===== src/rtl/dp_xfer_pkg.sv =====
// ---------------------------------------------------------------------------
// dp_xfer_pkg
// Shared types for the memory-transfer datapath:
//   xfer_op_t    - 4-bit transfer command codes issued by the control path
//   xfer_state_t - request sequencer states (IDLE / REQ / DONE)
//   is_mem_op()  - true for commands that run a bus transaction
//   is_write_op()- true for commands that drive a bus write
// ---------------------------------------------------------------------------
package dp_xfer_pkg;

    typedef enum logic [3:0] {
        NOP      = 4'd0,
        LD_PC_L  = 4'd1,
        LD_PC_H  = 4'd2,
        LD_SP_L  = 4'd3,
        LD_SP_H  = 4'd4,
        LD_MAR_L = 4'd5,
        LD_MAR_H = 4'd6,
        LD_MDR   = 4'd7,
        MEM_RD   = 4'd8,
        MEM_WR   = 4'd9,
        FETCH    = 4'd10,
        PUSH     = 4'd11,
        POP      = 4'd12,
        PC_INC   = 4'd13,
        SP_INC   = 4'd14,
        SP_DEC   = 4'd15
    } xfer_op_t;

    typedef enum logic [1:0] {
        IDLE = 2'd0,
        REQ  = 2'd1,
        DONE = 2'd2
    } xfer_state_t;

    function automatic logic is_mem_op(input xfer_op_t op);
        return op inside {MEM_RD, MEM_WR, FETCH, PUSH, POP};
    endfunction

    function automatic logic is_write_op(input xfer_op_t op);
        return op inside {MEM_WR, PUSH};
    endfunction

endpackage


===== src/rtl/mem_xfer_datapath_if.sv =====
// ---------------------------------------------------------------------------
// mem_xfer_datapath_if
// Handshaked external memory bus.
//   mem_addr  - bus address (registered by the master)
//   mem_wdata - write data (registered by the master)
//   mem_re    - read request, held until mem_ack
//   mem_we    - write request, held until mem_ack
//   mem_ack   - completion; mem_rdata is valid in the same cycle
//   mem_rdata - read data
// Modports: master (datapath side), slave (memory / MMU side).
// ---------------------------------------------------------------------------
interface mem_xfer_datapath_if #(
    parameter int DATA_W = 8,
    parameter int ADDR_W = 16
);
    logic [ADDR_W-1:0] mem_addr;
    logic [DATA_W-1:0] mem_wdata;
    logic              mem_re;
    logic              mem_we;
    logic              mem_ack;
    logic [DATA_W-1:0] mem_rdata;

    modport master (
        output mem_addr, mem_wdata, mem_re, mem_we,
        input  mem_ack, mem_rdata
    );

    modport slave (
        input  mem_addr, mem_wdata, mem_re, mem_we,
        output mem_ack, mem_rdata
    );
endinterface


===== src/rtl/mem_xfer_datapath_mem_req_fsm.sv =====
// ---------------------------------------------------------------------------
// mem_req_fsm
// Bus request sequencer for mem_xfer_datapath. Owns the IDLE/REQ/DONE state,
// holds mem_re/mem_we through wait states, and produces the done pulse for
// both register commands and bus commands.
// Optional build macro: MEM_XFER_TIMEOUT_EN adds a wait counter that aborts a
// request after TIMEOUT_CYC cycles without ack and sets a sticky bus_err.
// Ports:
//   clk, rst     - clock, asynchronous active-high reset
//   reg_accept   - a register command was accepted this cycle
//   mem_accept   - a bus command was accepted this cycle
//   write_op     - the accepted bus command is a write
//   mem_ack      - bus completion
//   cmd_ready    - high only in IDLE
//   busy         - high outside IDLE
//   mem_re/we    - bus request strobes
//   commit       - one-cycle strobe: ack seen in REQ, parent updates registers
//   done         - one-cycle retire pulse
//   bus_err      - sticky timeout flag (0 when the timeout is not built)
// ---------------------------------------------------------------------------
module mem_req_fsm
    import dp_xfer_pkg::*;
#(
    parameter int TIMEOUT_CYC = 64
) (
    input  logic clk,
    input  logic rst,
    input  logic reg_accept,
    input  logic mem_accept,
    input  logic write_op,
    input  logic mem_ack,
    output logic cmd_ready,
    output logic busy,
    output logic mem_re,
    output logic mem_we,
    output logic commit,
    output logic done,
    output logic bus_err
);

    if (TIMEOUT_CYC < 1) begin : g_timeout_check
        $error("TIMEOUT_CYC must be at least 1");
    end

    xfer_state_t state;
    xfer_state_t state_next;
    logic        write_q;
    logic        reg_done_q;
    logic        timeout;

    // NOTE: sequential state uses non-blocking assignments so every flop
    // samples the pre-edge value of every other flop.
    always_ff @(posedge clk or posedge rst) begin
        if (rst) begin
            state      <= IDLE;
            write_q    <= 1'b0;
            reg_done_q <= 1'b0;
        end else begin
            state      <= state_next;
            reg_done_q <= reg_accept;
            if (mem_accept) begin
                write_q <= write_op;
            end
        end
    end

    // NOTE: state_next gets a default before the case so no path leaves it
    // unassigned, which would otherwise infer a latch.
    always_comb begin
        state_next = state;
        case (state)
            IDLE:    if (mem_accept)         state_next = REQ;
            REQ:     if (mem_ack || timeout) state_next = DONE;
            DONE:    state_next = IDLE;
            default: state_next = IDLE;
        endcase
    end

    // Request strobes are decoded from state, so an asynchronous reset drops
    // them in the same cycle.
    always_comb begin
        cmd_ready = (state == IDLE);
        busy      = (state != IDLE);
        mem_re    = (state == REQ) && !write_q;
        mem_we    = (state == REQ) && write_q;
        commit    = (state == REQ) && mem_ack;
        done      = (state == DONE) || reg_done_q;
    end

`ifdef MEM_XFER_TIMEOUT_EN
    localparam int CNT_W = ($clog2(TIMEOUT_CYC + 1) > 8) ? $clog2(TIMEOUT_CYC + 1) : 8;

    logic [CNT_W-1:0] wait_cnt;
    logic             err_q;

    // Counter sits at zero outside REQ, so it is clear on REQ entry. The
    // request is abandoned on the last allowed wait cycle; an ack in that
    // same cycle still completes normally.
    assign timeout = (state == REQ) && !mem_ack && (wait_cnt == CNT_W'(TIMEOUT_CYC - 1));

    always_ff @(posedge clk or posedge rst) begin
        if (rst) begin
            wait_cnt <= '0;
            err_q    <= 1'b0;
        end else begin
            if (state != REQ) begin
                wait_cnt <= '0;
            end else if (!mem_ack) begin
                wait_cnt <= wait_cnt + 1'b1;
            end
            if (timeout) begin
                err_q <= 1'b1;
            end
        end
    end

    assign bus_err = err_q;
`else
    assign timeout = 1'b0;
    assign bus_err = 1'b0;
`endif

endmodule


===== src/rtl/mem_xfer_datapath.sv =====
// ---------------------------------------------------------------------------
// mem_xfer_datapath
// CPU datapath register block (PC, SP, MAR, MDR, IR) that executes one
// transfer command at a time and drives a handshaked memory bus with
// arbitrary wait states. Address arithmetic wraps modulo 2^ADDR_W.
// Optional build macro: MEM_XFER_TIMEOUT_EN (bus timeout, see mem_req_fsm).
// Ports:
//   clk, rst           - clock, asynchronous active-high reset
//   cmd_valid/ready    - command handshake (ready only in IDLE)
//   cmd_op             - xfer_op_t command code
//   cmd_data           - operand for load commands
//   done               - one-cycle pulse when a command retires
//   busy               - high outside IDLE
//   pc, sp, mar        - address registers
//   mdr, ir            - data / instruction registers
//   mem                - memory bus (master side)
//   bus_err            - sticky bus timeout flag
// ---------------------------------------------------------------------------
module mem_xfer_datapath
    import dp_xfer_pkg::*;
#(
    parameter int                DATA_W      = 8,
    parameter int                ADDR_W      = 16,
    parameter logic [ADDR_W-1:0] RST_PC      = '0,
    parameter logic [ADDR_W-1:0] RST_SP      = '0,
    parameter int                TIMEOUT_CYC = 64
) (
    input  logic                clk,
    input  logic                rst,
    input  logic                cmd_valid,
    output logic                cmd_ready,
    input  logic [3:0]          cmd_op,
    input  logic [DATA_W-1:0]   cmd_data,
    output logic                done,
    output logic                busy,
    output logic [ADDR_W-1:0]   pc,
    output logic [ADDR_W-1:0]   sp,
    output logic [ADDR_W-1:0]   mar,
    output logic [DATA_W-1:0]   mdr,
    output logic [DATA_W-1:0]   ir,
    mem_xfer_datapath_if.master mem,
    output logic                bus_err
);

    if (ADDR_W != 2 * DATA_W) begin : g_width_check
        $error("ADDR_W must equal 2*DATA_W");
    end

    localparam logic [ADDR_W-1:0] ADDR_ONE = ADDR_W'(1);

    xfer_op_t          op_in;
    xfer_op_t          op_q;
    logic              accept;
    logic              reg_accept;
    logic              mem_accept;
    logic              commit;
    logic              req_re;
    logic              req_we;
    logic [ADDR_W-1:0] req_addr;

    assign op_in      = xfer_op_t'(cmd_op);
    assign accept     = cmd_valid && cmd_ready;
    assign mem_accept = accept && is_mem_op(op_in);
    assign reg_accept = accept && !is_mem_op(op_in);

    // Bus address captured at accept; PUSH pre-decrements so the write
    // lands one below the current top of stack.
    always_comb begin
        req_addr = mar;
        case (op_in)
            FETCH:   req_addr = pc;
            PUSH:    req_addr = sp - ADDR_ONE;
            POP:     req_addr = sp;
            default: req_addr = mar;
        endcase
    end

    // accept only happens in IDLE and commit only in REQ, so the branches
    // below are mutually exclusive.
    always_ff @(posedge clk or posedge rst) begin
        if (rst) begin
            pc            <= RST_PC;
            sp            <= RST_SP;
            mar           <= '0;
            mdr           <= '0;
            ir            <= '0;
            op_q          <= NOP;
            mem.mem_addr  <= '0;
            mem.mem_wdata <= '0;
        end else if (reg_accept) begin
            case (op_in)
                LD_PC_L:  pc[DATA_W-1:0]       <= cmd_data;
                LD_PC_H:  pc[ADDR_W-1:DATA_W]  <= cmd_data;
                LD_SP_L:  sp[DATA_W-1:0]       <= cmd_data;
                LD_SP_H:  sp[ADDR_W-1:DATA_W]  <= cmd_data;
                LD_MAR_L: mar[DATA_W-1:0]      <= cmd_data;
                LD_MAR_H: mar[ADDR_W-1:DATA_W] <= cmd_data;
                LD_MDR:   mdr                  <= cmd_data;
                PC_INC:   pc                   <= pc + ADDR_ONE;
                SP_INC:   sp                   <= sp + ADDR_ONE;
                SP_DEC:   sp                   <= sp - ADDR_ONE;
                default:  ;
            endcase
        end else if (mem_accept) begin
            op_q          <= op_in;
            mem.mem_addr  <= req_addr;
            mem.mem_wdata <= mdr;
        end else if (commit) begin
            case (op_q)
                MEM_RD: mdr <= mem.mem_rdata;
                FETCH: begin
                    ir <= mem.mem_rdata;
                    pc <= pc + ADDR_ONE;
                end
                PUSH:   sp <= sp - ADDR_ONE;
                POP: begin
                    mdr <= mem.mem_rdata;
                    sp  <= sp + ADDR_ONE;
                end
                default: ;
            endcase
        end
    end

    mem_req_fsm #(
        .TIMEOUT_CYC (TIMEOUT_CYC)
    ) u_req_fsm (
        .clk        (clk),
        .rst        (rst),
        .reg_accept (reg_accept),
        .mem_accept (mem_accept),
        .write_op   (is_write_op(op_in)),
        .mem_ack    (mem.mem_ack),
        .cmd_ready  (cmd_ready),
        .busy       (busy),
        .mem_re     (req_re),
        .mem_we     (req_we),
        .commit     (commit),
        .done       (done),
        .bus_err    (bus_err)
    );

    assign mem.mem_re = req_re;
    assign mem.mem_we = req_we;

endmodule


===== src/flat_wrapper.sv =====
// flat-port wrapper written by rule: the top's interface ports become plain ports
module mem_xfer_datapath_flat import dp_xfer_pkg::*;
#(
    parameter int                DATA_W      = 8,
    parameter int                ADDR_W      = 16,
    parameter logic [ADDR_W-1:0] RST_PC      = '0,
    parameter logic [ADDR_W-1:0] RST_SP      = '0,
    parameter int                TIMEOUT_CYC = 64
)
  (clk, rst, cmd_valid, cmd_ready, cmd_op, cmd_data, done, busy, pc, sp, mar, mdr, ir, bus_err, mem_mem_addr, mem_mem_wdata, mem_mem_re, mem_mem_we, mem_mem_ack, mem_mem_rdata);
  mem_xfer_datapath_if #(.DATA_W(DATA_W), .ADDR_W(ADDR_W)) mem_i ();
  input  logic clk;
  input  logic rst;
  input  logic cmd_valid;
  output logic cmd_ready;
  input  logic [3:0] cmd_op;
  input  logic [DATA_W-1:0] cmd_data;
  output logic done;
  output logic busy;
  output logic [ADDR_W-1:0] pc;
  output logic [ADDR_W-1:0] sp;
  output logic [ADDR_W-1:0] mar;
  output logic [DATA_W-1:0] mdr;
  output logic [DATA_W-1:0] ir;
  output logic bus_err;
  output wire logic [$bits(mem_i.mem_addr)-1:0] mem_mem_addr;
  output wire logic [$bits(mem_i.mem_wdata)-1:0] mem_mem_wdata;
  output wire logic [$bits(mem_i.mem_re)-1:0] mem_mem_re;
  output wire logic [$bits(mem_i.mem_we)-1:0] mem_mem_we;
  input wire logic [$bits(mem_i.mem_ack)-1:0] mem_mem_ack;
  input wire logic [$bits(mem_i.mem_rdata)-1:0] mem_mem_rdata;
  assign mem_mem_addr = mem_i.mem_addr;
  assign mem_mem_wdata = mem_i.mem_wdata;
  assign mem_mem_re = mem_i.mem_re;
  assign mem_mem_we = mem_i.mem_we;
  assign mem_i.mem_ack = mem_mem_ack;
  assign mem_i.mem_rdata = mem_mem_rdata;
  mem_xfer_datapath #(.DATA_W(DATA_W), .ADDR_W(ADDR_W), .RST_PC(RST_PC), .RST_SP(RST_SP), .TIMEOUT_CYC(TIMEOUT_CYC)) u_core (.clk(clk), .rst(rst), .cmd_valid(cmd_valid), .cmd_ready(cmd_ready), .cmd_op(cmd_op), .cmd_data(cmd_data), .done(done), .busy(busy), .pc(pc), .sp(sp), .mar(mar), .mdr(mdr), .ir(ir), .mem(mem_i), .bus_err(bus_err));
endmodule

===== config.mk =====
export PLATFORM = ihp-sg13g2
export DESIGN_NAME = mem_xfer_datapath_flat
export DESIGN_NICKNAME = d
export VERILOG_FILES = /design/src/rtl/dp_xfer_pkg.sv /design/src/rtl/mem_xfer_datapath_if.sv /design/src/rtl/mem_xfer_datapath_mem_req_fsm.sv /design/src/rtl/mem_xfer_datapath.sv /design/src/flat_wrapper.sv
export SDC_FILE = /design/constraint.sdc
export NUM_CORES = 1
export LEC_CHECK = 0
export ABC_AREA = 1
export BUFFER_PORTS_ARGS = -buffer_cell sg13g2_buf_2
export CAP_MARGIN = 20
export CORE_MARGIN = 35
export CORE_UTILIZATION = 57
export DETAILED_ROUTE_END_ITERATION = 12
export PLACE_DENSITY_LB_ADDON = 0.1
export SYNTH_ARGS = -nofsm -noshare
export SYNTH_HDL_FRONTEND = slang
export SYNTH_HIERARCHICAL = 1
export SYNTH_SLANG_ARGS = --single-unit

===== constraint.sdc =====
create_clock -name clk -period 2.45 [get_ports clk]
set_input_delay 0.49 -clock clk [delete_from_list [all_inputs] [get_ports clk]]
set_output_delay 0.49 -clock clk [all_outputs]
set_load 0.05 [all_outputs]

* Yosys cells after proc, flatten, opt, wreduce, memory -nomap -nowiden
Cells that the tools add are included.
Storage, ports and cells: flip-flop bits (word level) 96, logic and storage cells 97
Cells by class: add/subtract/negate cells 3, eq/ne operators 29, multiplexer cells 21, bitwise logic cells 2, reduce and logical (&&, ||, !) cells 28
Operator list (count):
- two-way mux 16 bit | 7
- equality test 4 bit (second input constant) | 12
- case mux 16 bit (3 select lines) | 1
- case mux 8 bit (3 select lines) | 2
- two-way mux 8 bit | 5
- adder 16 x 1 -> 16 bit (second input constant) | 2
- case mux 16 bit (2 select lines) | 1
- case mux 8 bit (2 select lines) | 2
- AND reduction 4 bit | 6
- equality test 4 x 3 -> 1 bit (second input constant) | 4
- subtractor 16 x 1 -> 16 bit (second input constant) | 1
- nonzero test 2 bit | 5
- equality test 4 x 2 -> 1 bit (second input constant) | 2
- inequality test 4 x 1 -> 1 bit (second input constant) | 2
- AND reduction 2 bit | 4
- logical AND 1 bit | 6
- inequality test 2 bit (second input constant) | 3
- inequality test 3 x 1 -> 1 bit (second input constant) | 2
- nonzero test 5 bit | 1
- equality test 4 x 1 -> 1 bit (second input constant) | 1
- two-way mux 2 bit | 2
- case mux 2 bit (2 select lines) | 1
- nonzero test 3 bit | 1
- equality test 2 x 1 -> 1 bit (second input constant) | 1
- 7 further kinds | 9

* Depth between registers and ports, before layout
Gate-level depths: netlist of the first run.
depth in word-level cells 6, depth in mapped cells 15, mapped depth without buffers 15

* Hierarchy
Netlist of the first run, hierarchy kept.
Modules (own cells, without submodules):
- mem_xfer_datapath | instances 1, cells an instance 714, area an instance 9814.5 um^2
- mem_req_fsm | instances 1, cells an instance 24, area an instance 355.6 um^2

* Least setup slack after synthesis of the first run
OpenSTA, ideal clock, no wires.
path kind register -> register, start register u_core.sp[0], end register u_core.sp[15], setup time 0.118 ns, arrival 1.788 ns, path slack 0.544 ns, cell stages (with the launch flop) 14, cells stage by stage dfrbpq_1 buf_16 nand2_2 nor3_2 nand4_1 nor3_2 nand4_1 nor3_2 nand2_2 nand2_2 nand3_1 nand2_2 nand3_1 nand2_1
Between the ends: word-level cells in the longest chain between the ends 5, elaborated cells between the ends (all ways) 7
RTL lines:
- from (decl) | line mem_xfer_datapath.sv:37 | output logic [ADDR_W-1:0] sp,
- from (signal, indexed assignment) | line mem_xfer_datapath.sv:94 | LD_SP_L: sp[DATA_W-1:0] <= cmd_data;
- from (signal, indexed assignment) | line mem_xfer_datapath.sv:95 | LD_SP_H: sp[ADDR_W-1:DATA_W] <= cmd_data;
- from (signal assigned) | line mem_xfer_datapath.sv:100 | SP_INC: sp <= sp + ADDR_ONE;
- adder 16 x 1 -> 16 bit / subtractor 16 x 1 -> 16 bit (equally long branches)
- case mux 16 bit (2 select lines) | line mem_xfer_datapath.sv:109 | case (op_q)
- two-way mux 16 bit | line mem_xfer_datapath.sv:108 | end else if (commit) begin
- two-way mux 16 bit | line mem_xfer_datapath.sv:104 | end else if (mem_accept) begin
- two-way mux 16 bit (*) | line mem_xfer_datapath.sv:90 | end else if (reg_accept) begin
Mark *: on every way between the ends. The rest lies on a longest branch, timed or not. The select of a mux whose other input is x is not followed. A chain may end at the register's enable or synchronous reset.

* Worst setup path in the final report of the first run
start register u_core.sp[0], end register u_core.sp[14]
The elaborated chain is that of the path after synthesis.

==> flow_metrics.tcl, run 1 <==
set metrics [dict create \
    fin_area_mm2 0.0117 \
    hp-class "flop to flop" \
    synth_most_common_cell "nand2_1" \
    wirelength_um 25900 \
    numCtsBuffers 17 \
    ys_seq_elements 96 \
    synth_top_area_frac 0.462 \
    critPathMaxFanout 8 \
    period_share 0.848 \
    cp_common_cell "nor3_2" \
    outcome "finished, violations left" \
    path_class "flop to flop" \
    final_max_slew_viol_count 0 \
    ant_nets 0 \
    portBuffers 116 \
    die_w_um 204 \
    setup_violations 0 \
    max_stage_delay_ns 0.31 \
    initial_core_util 0.593 \
    row_count 34 \
    syn_to_final_growth_pct 14.6 \
    vias 5722 \
    clk-insertion-delay-late_ns 0.34 \
    wl_metal2_um 12800 \
    root_buffer "buf_4" \
    arrival_ns 2.29 \
    ys.warnings.count 5 \
    fmax_ghz 0.481 \
    place.gp.congestion 0.536 \
    syn-num-nets 762 \
    failed_checks "max-fanout violations" \
    skew_ns 0.00430 \
    worstMarginPinSlew_ns 0.347 \
    yosys.area.top_type "dfrbpq_1" \
    holdPathStages 2 \
    num_io_pins 118 \
    drv_fanout 1 \
    period_minus_slack_ns 2.08 \
    route.metal3.wl_um 11700 \
    cp_cell_sequence "nand2_2 -> nor3_2 -> nand4_1 -> nor3_2 -> nand4_1 -> nor3_2 -> xnor2_1 -> o21ai_1 -> nand3_1 -> nand2_1" \
    powerDensity_mw_per_mm2 596 \
    cts_resized 0 \
    drt_iter0_markers 467 \
    worstPathRequired_ns 2.67 \
    clkSlewWorstSetupHoldPaths_ns 0.04 \
    synth_commonest_cells "nand2_1 (127), inv_1 (104), dfrbpq_1 (96)" \
    timing_hold_violations_final 0 \
    grt_pass1_vias 5590 \
    die-area_mm2 0.0414 \
    synthTopCellsByArea "dfrbpq_1 (46%), nand2_1 (9.1%), o21ai_1 (8.3%)" \
    start_kind "flop" \
    drc_errors 0 \
    cts_tree "done" \
    final_layout_size_suffix_gt1_frac 0.172 \
    firstDrtPassIters 5 \
    rsz0062_at_grt "no" \
    grt_max_degree 17 \
    clock_path_buffers 2 \
    insertedDiodeCount 0 \
    grt_overflow_total 0 \
    cts_setup_buffers 0 \
    ys.flop_type "dfrbpq_1" \
    placed_area_mm2 0.0113 \
    nNetsFinal 922 \
    synth_cell_types 28 \
    rr_worst_depth 10 \
    vias_per_cell 6.39 \
    endpoint_kind "flop" \
    netlist_area_mm2 0.0102 \
    drv_cap 0 \
    synthesis.instances 738 \
    slew_headroom 0.862 \
    grtUsageTotal 0.0817 \
    yosysSeqAreaShare 0.462 \
    die_h_um 204 \
    avgSynthCellArea_um2 13.8 \
    dp_hpwl_um 21700 \
    core-area_mm2 0.0171 \
    clock_sinks 96 \
    routed-wl-metal4_um 1390 \
    htreeDepth 4 \
    grt_pass1_wl_um 39100 \
    wl_per_cell_um 28.9 \
    hold_buffers 0 \
    final.setup.tns_ns 0 \
    peakVddDrop_mv 10.4 \
    power_leakage_nw 397 \
    slowest_stage "nand4_1" \
    nWellTaps 0 \
    antenna_found_initial 0 \
]
## final cells by class
cell class                      count  area, um2
Inverter                          110        617
Tie cell                            1       7.26
Clock buffer                       17        392
Fill cell                         918       5490
Timing Repair Buffer              174       1470
Multi-Input combinational cell    498       4470
Sequential cell                    96       4700
## flip-flops by register name, summed over array words and instances, names as in the netlist
signal	count
u_core/u_req_fsm/write_q	1
u_core/u_req_fsm/reg_done_q	1
u_core/sp	16
u_core/mem.mem_wdata	8
u_core/op_q	4
u_core/mdr	8
u_core/mar	16
u_core/ir	8
u_core/pc	16
u_core/u_req_fsm/state	2
u_core/mem.mem_addr	16
## cell families after synthesis
kind of cell,synth area share
xor gates and xnor gates,0.0257
DFF,0.462
other,0.000714
muxes,0.00535
buffers and inverters,0.0978
and+or+nand+nor,0.213
AOI/OAI and AO/OA,0.195
## power breakdown
part / internal, W / switching (W)
clock: 0.000492 / 0.000384
sequential: 0.00293 / 0.000388
combinational: 0.000774 / 0.00198
## worst max-delay path: cells and delay by family, from the launching register on
kind,cells,cell delay (ns)
flops,1,0.28
simple gates,8,1.44
xor+xnor,1,0.12
compound gates,1,0.10
## worst paths after layout
path                                                         start                                     to  slack (ns)
worst min register to register  u_core/mem.mem_addr[4]$_DFFE_PP0P_     u_core/mem.mem_addr[4]$_DFFE_PP0P_        0.29
worst max-delay path                      u_core/sp[0]$_DFFE_PP0P_              u_core/sp[14]$_DFFE_PP0P_        0.37
max in group asynchronous                                      rst              u_core/mdr[1]$_DFFE_PP0P_        1.39
min in group asynchronous                                      rst  u_core/u_req_fsm/reg_done_q$_DFF_PP0_        0.44
worst max register to register            u_core/sp[0]$_DFFE_PP0P_              u_core/sp[14]$_DFFE_PP0P_        0.37
worst min-delay path            u_core/mem.mem_addr[4]$_DFFE_PP0P_     u_core/mem.mem_addr[4]$_DFFE_PP0P_        0.29
## routing by layer
metal   vias up  share of wire  global-route usage
Metal5        -        0.00097                   0
Metal1     2832              -                   -
Metal4        8          0.054             0.00197
Metal3      263           0.45               0.133
Metal2     2619           0.49               0.198
## placed cells by master (no fill, tap or decap)
master / Yosys / final
a21oi_1: 67 / 67
a221oi_1: 8 / 8
inv_2: 4 / 4
inv_4: 2 / 2
buf_4: 0 / 1
nor2b_1: 3 / 3
buf_2: 1 / 116
nand2_1: 127 / 127
a21o_1: 2 / 2
xnor2_1: 18 / 18
tielo: 1 / 1
a22oi_1: 36 / 36
nand4_1: 3 / 3
nand2b_1: 6 / 6
buf_1: 25 / 58
nor3_1: 5 / 5
o21ai_1: 93 / 93
nor3_2: 4 / 4
nand3_1: 42 / 42
buf_8: 6 / 16
nor2_1: 66 / 66
nor2_2: 4 / 4
and2_1: 3 / 3
mux2_1: 3 / 3
nand2_2: 7 / 7
and3_1: 1 / 1
inv_1: 104 / 104
dfrbpq_1: 96 / 96
## through the flow
stage / hold slack (ns) / cells / total power [W] / util / worst slack [ns]
floorplan: 0.276 / 738 / 0.00525 / - / 0.164
global placement: 0.281 / 879 / 0.00605 / 0.657 / 0.452
finish: 0.293 / 896 / 0.00695 / 0.680 / 0.372
CTS: 0.296 / 896 / 0.00698 / 0.680 / 0.412
global route: 0.313 / 896 / 0.00729 / 0.680 / 0.0791
detailed placement: 0.284 / 879 / 0.00610 / 0.657 / 0.314
No activity file was read; power rests on OpenSTA's default activity.
==> inputs of run 2 (changes only) <==
ABC_AREA = 0   (was 1)
clock period = 2.2 ns   (was 2.45 ns; I/O delays follow)
==> run 2 against run 1 <==
- the flow still finishes with violations (max-fanout violations)
- synthesized cell count fell by 3.7%
- first-iteration DRC count rose by 26%
- non-clock buffer count rose by 17
- core utilization fell by 0.98 points
- register-to-register slack improved by 0.098 ns
==> flow_metrics.tcl, run 2 <==
set metrics [dict create \
    r2r_slack_ns 0.47 \
    seqCellArea_mm2 0.00470 \
    start_kind "flop" \
    cp_cell_sequence "nor2_1 -> nand2_1 -> a21o_1 -> inv_1 -> buf_1 -> nor2_1 -> a21o_1 -> a22oi_1" \
    die_w_um 210 \
    mostFrequentLayoutCells "buf_2 (123), dfrbpq_1 (96), o21ai_1 (73)" \
    outcome "finished, violations left" \
    rsz0062_at_grt "no" \
    num_io_pins 118 \
    path_class "flop to flop" \
    nNetsFinal 873 \
    final_layout_size_suffix_gt1_frac 0.175 \
    max_stage_delay_ns 0.26 \
    ys_seq_elements 96 \
    final.setup.tns_ns 0 \
    failed_checks "max-fanout violations" \
    critPathTopFamily "simple AND/OR/NAND/NOR gates" \
    insertedDiodeCount 0 \
    numCtsBuffers 17 \
    place.gp.congestion 0.554 \
    synthesis.instances 711 \
    wl_per_cell_um 35.2 \
    route.metal3.wl_um 14000 \
    synth_cell_types 33 \
    root_buffer "buf_8" \
    row_count 36 \
    grt_overflow_total 0 \
    clk-insertion-delay-late_ns 0.30 \
    die_h_um 210 \
    yosys.area.top_type "dfrbpq_1" \
    syn-num-nets 735 \
    final_max_slew_viol_count 0 \
    core-area_mm2 0.0190 \
    timing_hold_violations_final 0 \
    period_share 0.786 \
    worstMarginPinSlew_ns 0.366 \
    critPathMaxFanout 8 \
    holdPathStages 2 \
    fmax_ghz 0.578 \
    nWellTaps 0 \
    multi_input_area_mm2 0.00547 \
    drv_fanout 1 \
    synth_most_common_cell "dfrbpq_1" \
    worst-path-stages 8 \
    htreeDepth 4 \
    grtUsageTotal 0.0873 \
    endpoint_kind "flop" \
    die-area_mm2 0.0440 \
    wl_metal2_um 13800 \
    fill_cells 956 \
    grt_pass1_wl_um 44100 \
    drv_cap 0 \
    portBuffers 116 \
    cts_tree "done" \
    synthTopCellsByArea "dfrbpq_1 (42%), mux2_1 (9.1%), o21ai_1 (6.0%)" \
    p_total_w 0.00916 \
    netlist_area_mm2 0.0111 \
    drt_iter0_markers 587 \
    vias 6118 \
    ys.warnings.count 5 \
    cts_setup_buffers 0 \
    avgSynthCellArea_um2 15.7 \
    synth_top_area_frac 0.423 \
    clock_path_buffers 2 \
    ys.flop_type "dfrbpq_1" \
    grt_max_degree 17 \
    layout_commonest_cell "buf_2" \
    setup_violations 0 \
    slowest_stage "nand2_1" \
    worstPathRequired_ns 2.35 \
    slew_headroom 0.854 \
    worst-path-buf-inv 2 \
    arrival_ns 1.88 \
    synth_commonest_cells "dfrbpq_1 (96), o21ai_1 (73), mux2_1 (56)" \
    ant_nets 0 \
    period_minus_slack_ns 1.73 \
    drc_errors 0 \
    yosysSeqAreaShare 0.423 \
    power_leakage_nw 470 \
    clock_sinks 96 \
    clkSlewWorstSetupHoldPaths_ns 0.03 \
    grt_pass1_vias 5848 \
    skew_ns 0.0147 \
    initial_core_util 0.586 \
    powerDensity_mw_per_mm2 719 \
    firstDrtPassIters 5 \
    peakVddDrop_mv 5.88 \
    hold_buffers 0 \
    rr_worst_depth 8 \
    cts_resized 0 \
    vias_per_cell 7.22 \
    routed-wl-metal4_um 2060 \
    wirelength_um 29800 \
    dp_hpwl_um 23900 \
    hp-class "flop to flop" \
    antenna_found_initial 0 \
    syn_to_final_growth_pct 14.4 \
]
[run 2: changes by cell type after synthesis, sizes merged, moves of 18 or more]
cell   delta
nor2     -32
inv      -74
nand2    -82
buf      +39
o21ai    -20
a21o     +18
a21oi    -26
mux2     +53
[run 2: cell type report]
cell class | count | share of cell area
Clock buffer | 17 | 0.0588
Inverter | 36 | 0.0155
Multi-Input combinational cell | 506 | 0.429
Sequential cell | 96 | 0.369
Tie cell | 1 | 0.000570
Timing Repair Buffer | 191 | 0.126
[run 2: per-stage QoR]
stage,util,hold slack (ns),setup WS (ns),instances,instance area (um2)
floorplan,-,0.273,0.538,711,11100
global placement,0.631,0.273,0.374,830,12000
detailed placement,0.631,0.278,0.318,830,12000
CTS,0.670,0.287,0.461,847,12700
global route,0.670,0.291,0.274,847,12700
finish,0.670,0.282,0.470,847,12700
[run 2: final timing paths]
path,startpoint,end
max in group asynchronous,rst,u_core/mem.mem_addr[10]$_DFFE_PP0P_
max reg2reg,u_core/u_req_fsm/state[0]$_DFFE_PP0P_,u_core/sp[6]$_DFFE_PP0P_
min,u_core/mem.mem_addr[4]$_DFFE_PP0P_,u_core/mem.mem_addr[4]$_DFFE_PP0P_
max,u_core/u_req_fsm/state[0]$_DFFE_PP0P_,u_core/sp[6]$_DFFE_PP0P_
min reg2reg,u_core/mem.mem_addr[4]$_DFFE_PP0P_,u_core/mem.mem_addr[4]$_DFFE_PP0P_
min in group asynchronous,rst,u_core/mem.mem_addr[2]$_DFFE_PP0P_
[run 2: tightest hold or removal path: stages (launching register included)]
cell and delay, ns:
dfrbpq_1 0.18, nand2_1 0.04, o21ai_1 0.04
[run 2: kinds of logic after synthesis]
group,Yosys count,share of synthesized area
muxes,56,0.0913
other,1,0.000652
buffers and inverters,108,0.0854
and+or+nand+nor,229,0.185
AOI/OAI and AO/OA,199,0.187
xor gates and xnor gates,22,0.0287
DFF,96,0.423
[run 2: power by group]
group	switching (W)	internal [W]
registers	0.000483	0.00341
clock network	0.000525	0.00109
logic	0.00252	0.00112
[run 2: per-layer routing]
layer | vias up | global-route usage | share of wire
Metal1 | 2861 | - | -
Metal2 | 2874 | 0.207 | 0.46
Metal3 | 373 | 0.145 | 0.47
Metal4 | 10 | 0.00340 | 0.069
Metal5 | - | 0 | 0.0012
==> inputs of run 3 (changes only) <==
CORE_UTILIZATION = 52   (was 57)
clock period = 1.45 ns   (was 2.2 ns; I/O delays follow)
==> run 3 against run 2 <==
- the run still ends with max-fanout violations unresolved
- die area is 6.4% higher
- sequential power is 51% higher
- total power increased by 58%
- setup slack worse by 0.46 ns
- design area increased by 7.8%
- via count rose by 5.2%
- register-to-register slack worse by 0.46 ns
- combinational power grew 63%
- critical path depth is 2 lower
- critical endpoint is now u_core/sp[14]$_DFFE_PP0P_
- largest cell class unchanged
==> flow_metrics.tcl, run 3 (synthesis gave the netlist of run 2 again) <==
set metrics [dict create \
    outcome "finished, violations left" \
    failed_checks "max-fanout violations" \
    clock_sinks 96 \
    fmax_ghz 0.697 \
    grt_pass1_vias 6113 \
    grtUsageTotal 0.0861 \
    wirelength_um 31600 \
    place.gp.congestion 0.551 \
    grt_pass1_wl_um 45900 \
    peakVddDrop_mv 28.2 \
    r2r_slack_ns 0.02 \
    worstMarginPinSlew_ns 0.286 \
    endpoint_kind "flop" \
    htreeDepth 4 \
    worstHoldStart "mem_mem_ack" \
    mostFrequentLayoutCells "buf_2 (147), buf_1 (124), dfrbpq_1 (85)" \
    ant_nets 0 \
    dp_hpwl_um 25200 \
    reg2reg_to "u_core/sp[14]$_DFFE_PP0P_" \
    clockPowerShare 0.182 \
    slew_headroom 0.886 \
    drv_fanout 1 \
    power_leakage_nw 507 \
    numCtsBuffers 17 \
    die-area_mm2 0.0468 \
    cts_tree "done" \
    fin_util 0.673 \
    path_class "flop to flop" \
    nNetsFinal 953 \
    setup_violations 0 \
    drt_iter0_markers 589 \
    antenna_found_initial 0 \
    initial_core_util 0.545 \
    core-area_mm2 0.0204 \
    worstPathRequired_ns 1.59 \
    hold_ws_ns 0.152 \
    rr_worst_depth 6 \
    reg2reg_from "u_core/sp[5]$_DFFE_PP0P_" \
    period_share 0.990 \
    drv_cap 0 \
    syn_to_final_growth_pct 23.4 \
    clk-insertion-delay-late_ns 0.31 \
    nWellTaps 0 \
    start_kind "flop" \
    die_h_um 216 \
    vias_per_cell 6.84 \
    final_layout_size_suffix_gt1_frac 0.229 \
    drc_errors 0 \
    hp-class "input port to flop" \
    min_to "u_core/u_req_fsm/state[1]$_DFFE_PP0P_" \
    row_count 37 \
    grt_overflow_total 0 \
    vias 6439 \
    fill_cells 1024 \
    swShare 0.384 \
    grt_max_degree 17 \
    holdPathStages 2 \
    die_w_um 216 \
    final_max_slew_viol_count 0 \
    clock_path_buffers 2 \
    wl_per_cell_um 33.5 \
    skew_ns 0.0194 \
    hold_buffers 0 \
    clkSlewWorstSetupHoldPaths_ns 0.03 \
    switchingPower_w 0.00554 \
    timing_hold_violations_final 0 \
    num_io_pins 118 \
    rsz0062_at_grt "yes" \
    p_comb_frac 0.411 \
    arrival_ns 1.58 \
    portBuffers 116 \
    root_buffer "buf_8" \
    seqPwrFrac 0.407 \
    layout_commonest_cell "buf_2" \
    insertedDiodeCount 0 \
    internal_power_w 0.00890 \
    powerDensity_mw_per_mm2 1050 \
    firstDrtPassIters 5 \
    period_minus_slack_ns 1.43 \
    critPathMaxFanout 5 \
]
==> run 3: worst max path at each step <==
stage               depth (start not counted)                                   from                                  end
finish                                      6               u_core/sp[5]$_DFFE_PP0P_            u_core/sp[14]$_DFFE_PP0P_
global route                                6               u_core/sp[2]$_DFFE_PP0P_            u_core/sp[14]$_DFFE_PP0P_
CTS                                         9  u_core/u_req_fsm/state[0]$_DFFE_PP0P_            u_core/sp[13]$_DFFE_PP0P_
detailed placement                          9  u_core/u_req_fsm/state[0]$_DFFE_PP0P_             u_core/pc[0]$_DFFE_PP0P_
global placement                            6                            mem_mem_ack             u_core/ir[3]$_DFFE_PP0P_
floorplan                                  10               u_core/sp[1]$_DFFE_PP0P_  u_core/mem.mem_addr[15]$_DFFE_PP0P_
==> run 3: area by class of cell <==
class | count | area (um2) | share of cell area
multi-input cells | 506 | 5550 | 0.404
tie cells | 1 | 7.26 | 0.000528
clock buffers | 32 | 858 | 0.0625
flip-flops and latches | 96 | 4720 | 0.344
repair buffers | 271 | 2400 | 0.175
inverters | 36 | 198 | 0.0144
==> run 3: stage by stage <==
step	worst slack (ns)	total power (W)	TNS (ns)	instance area, um2	cells
2_1_floorplan	-0.0475	0.00987	-0.0684	11200	711
3_3_place_gp	-0.0594	0.0116	-0.552	12600	895
3_5_place_dp	-0.0527	0.0117	-0.458	12600	896
4_1_cts	0.000755	0.0144	0	13500	929
5_1_grt	-0.0981	0.0151	-0.395	13700	942
6_report	0.0152	0.0144	0	13700	942
==> run 3: per-layer routing <==
metal   wire (um)  vias to the layer above  track usage
Metal2      14800                     3059        0.205
Metal5         29                        -            0
Metal1          -                     3031            -
Metal4       2110                        2      0.00154
Metal3      14700                      347        0.144
==> run 3: worst max-delay path, stage by stage, from the launching register on <==
cell and delay [ns]:
dfrbpq_1 0.21, or4_1 0.24, or3_1 0.23, nor3_1 0.16
xnor2_1 0.14, nand2b_1 0.12, a221oi_1 0.18
==> run 3: timing repair <==
| item | 4_1_cts | 5_1_grt |
|---|---|---|
| setup buffers | 1 | 15 |
| endpoints found under the setup margin | 25 | 47 |
| pin swaps | 2 | 17 |
| gates resized for setup | 5 | 35 |
| hold endpoints to repair | 0 | 0 |
| cloned | 0 | 0 |
==> run 3: power groups by stage <==
stage          Sequential (W)  Combinational, W  Clock, W
2_1_floorplan         0.00748           0.00239         0
4_1_cts               0.00586           0.00589   0.00266
3_5_place_dp          0.00588           0.00584         0
6_report              0.00587           0.00594   0.00263
5_1_grt               0.00597           0.00634   0.00278
3_3_place_gp          0.00584           0.00577         0
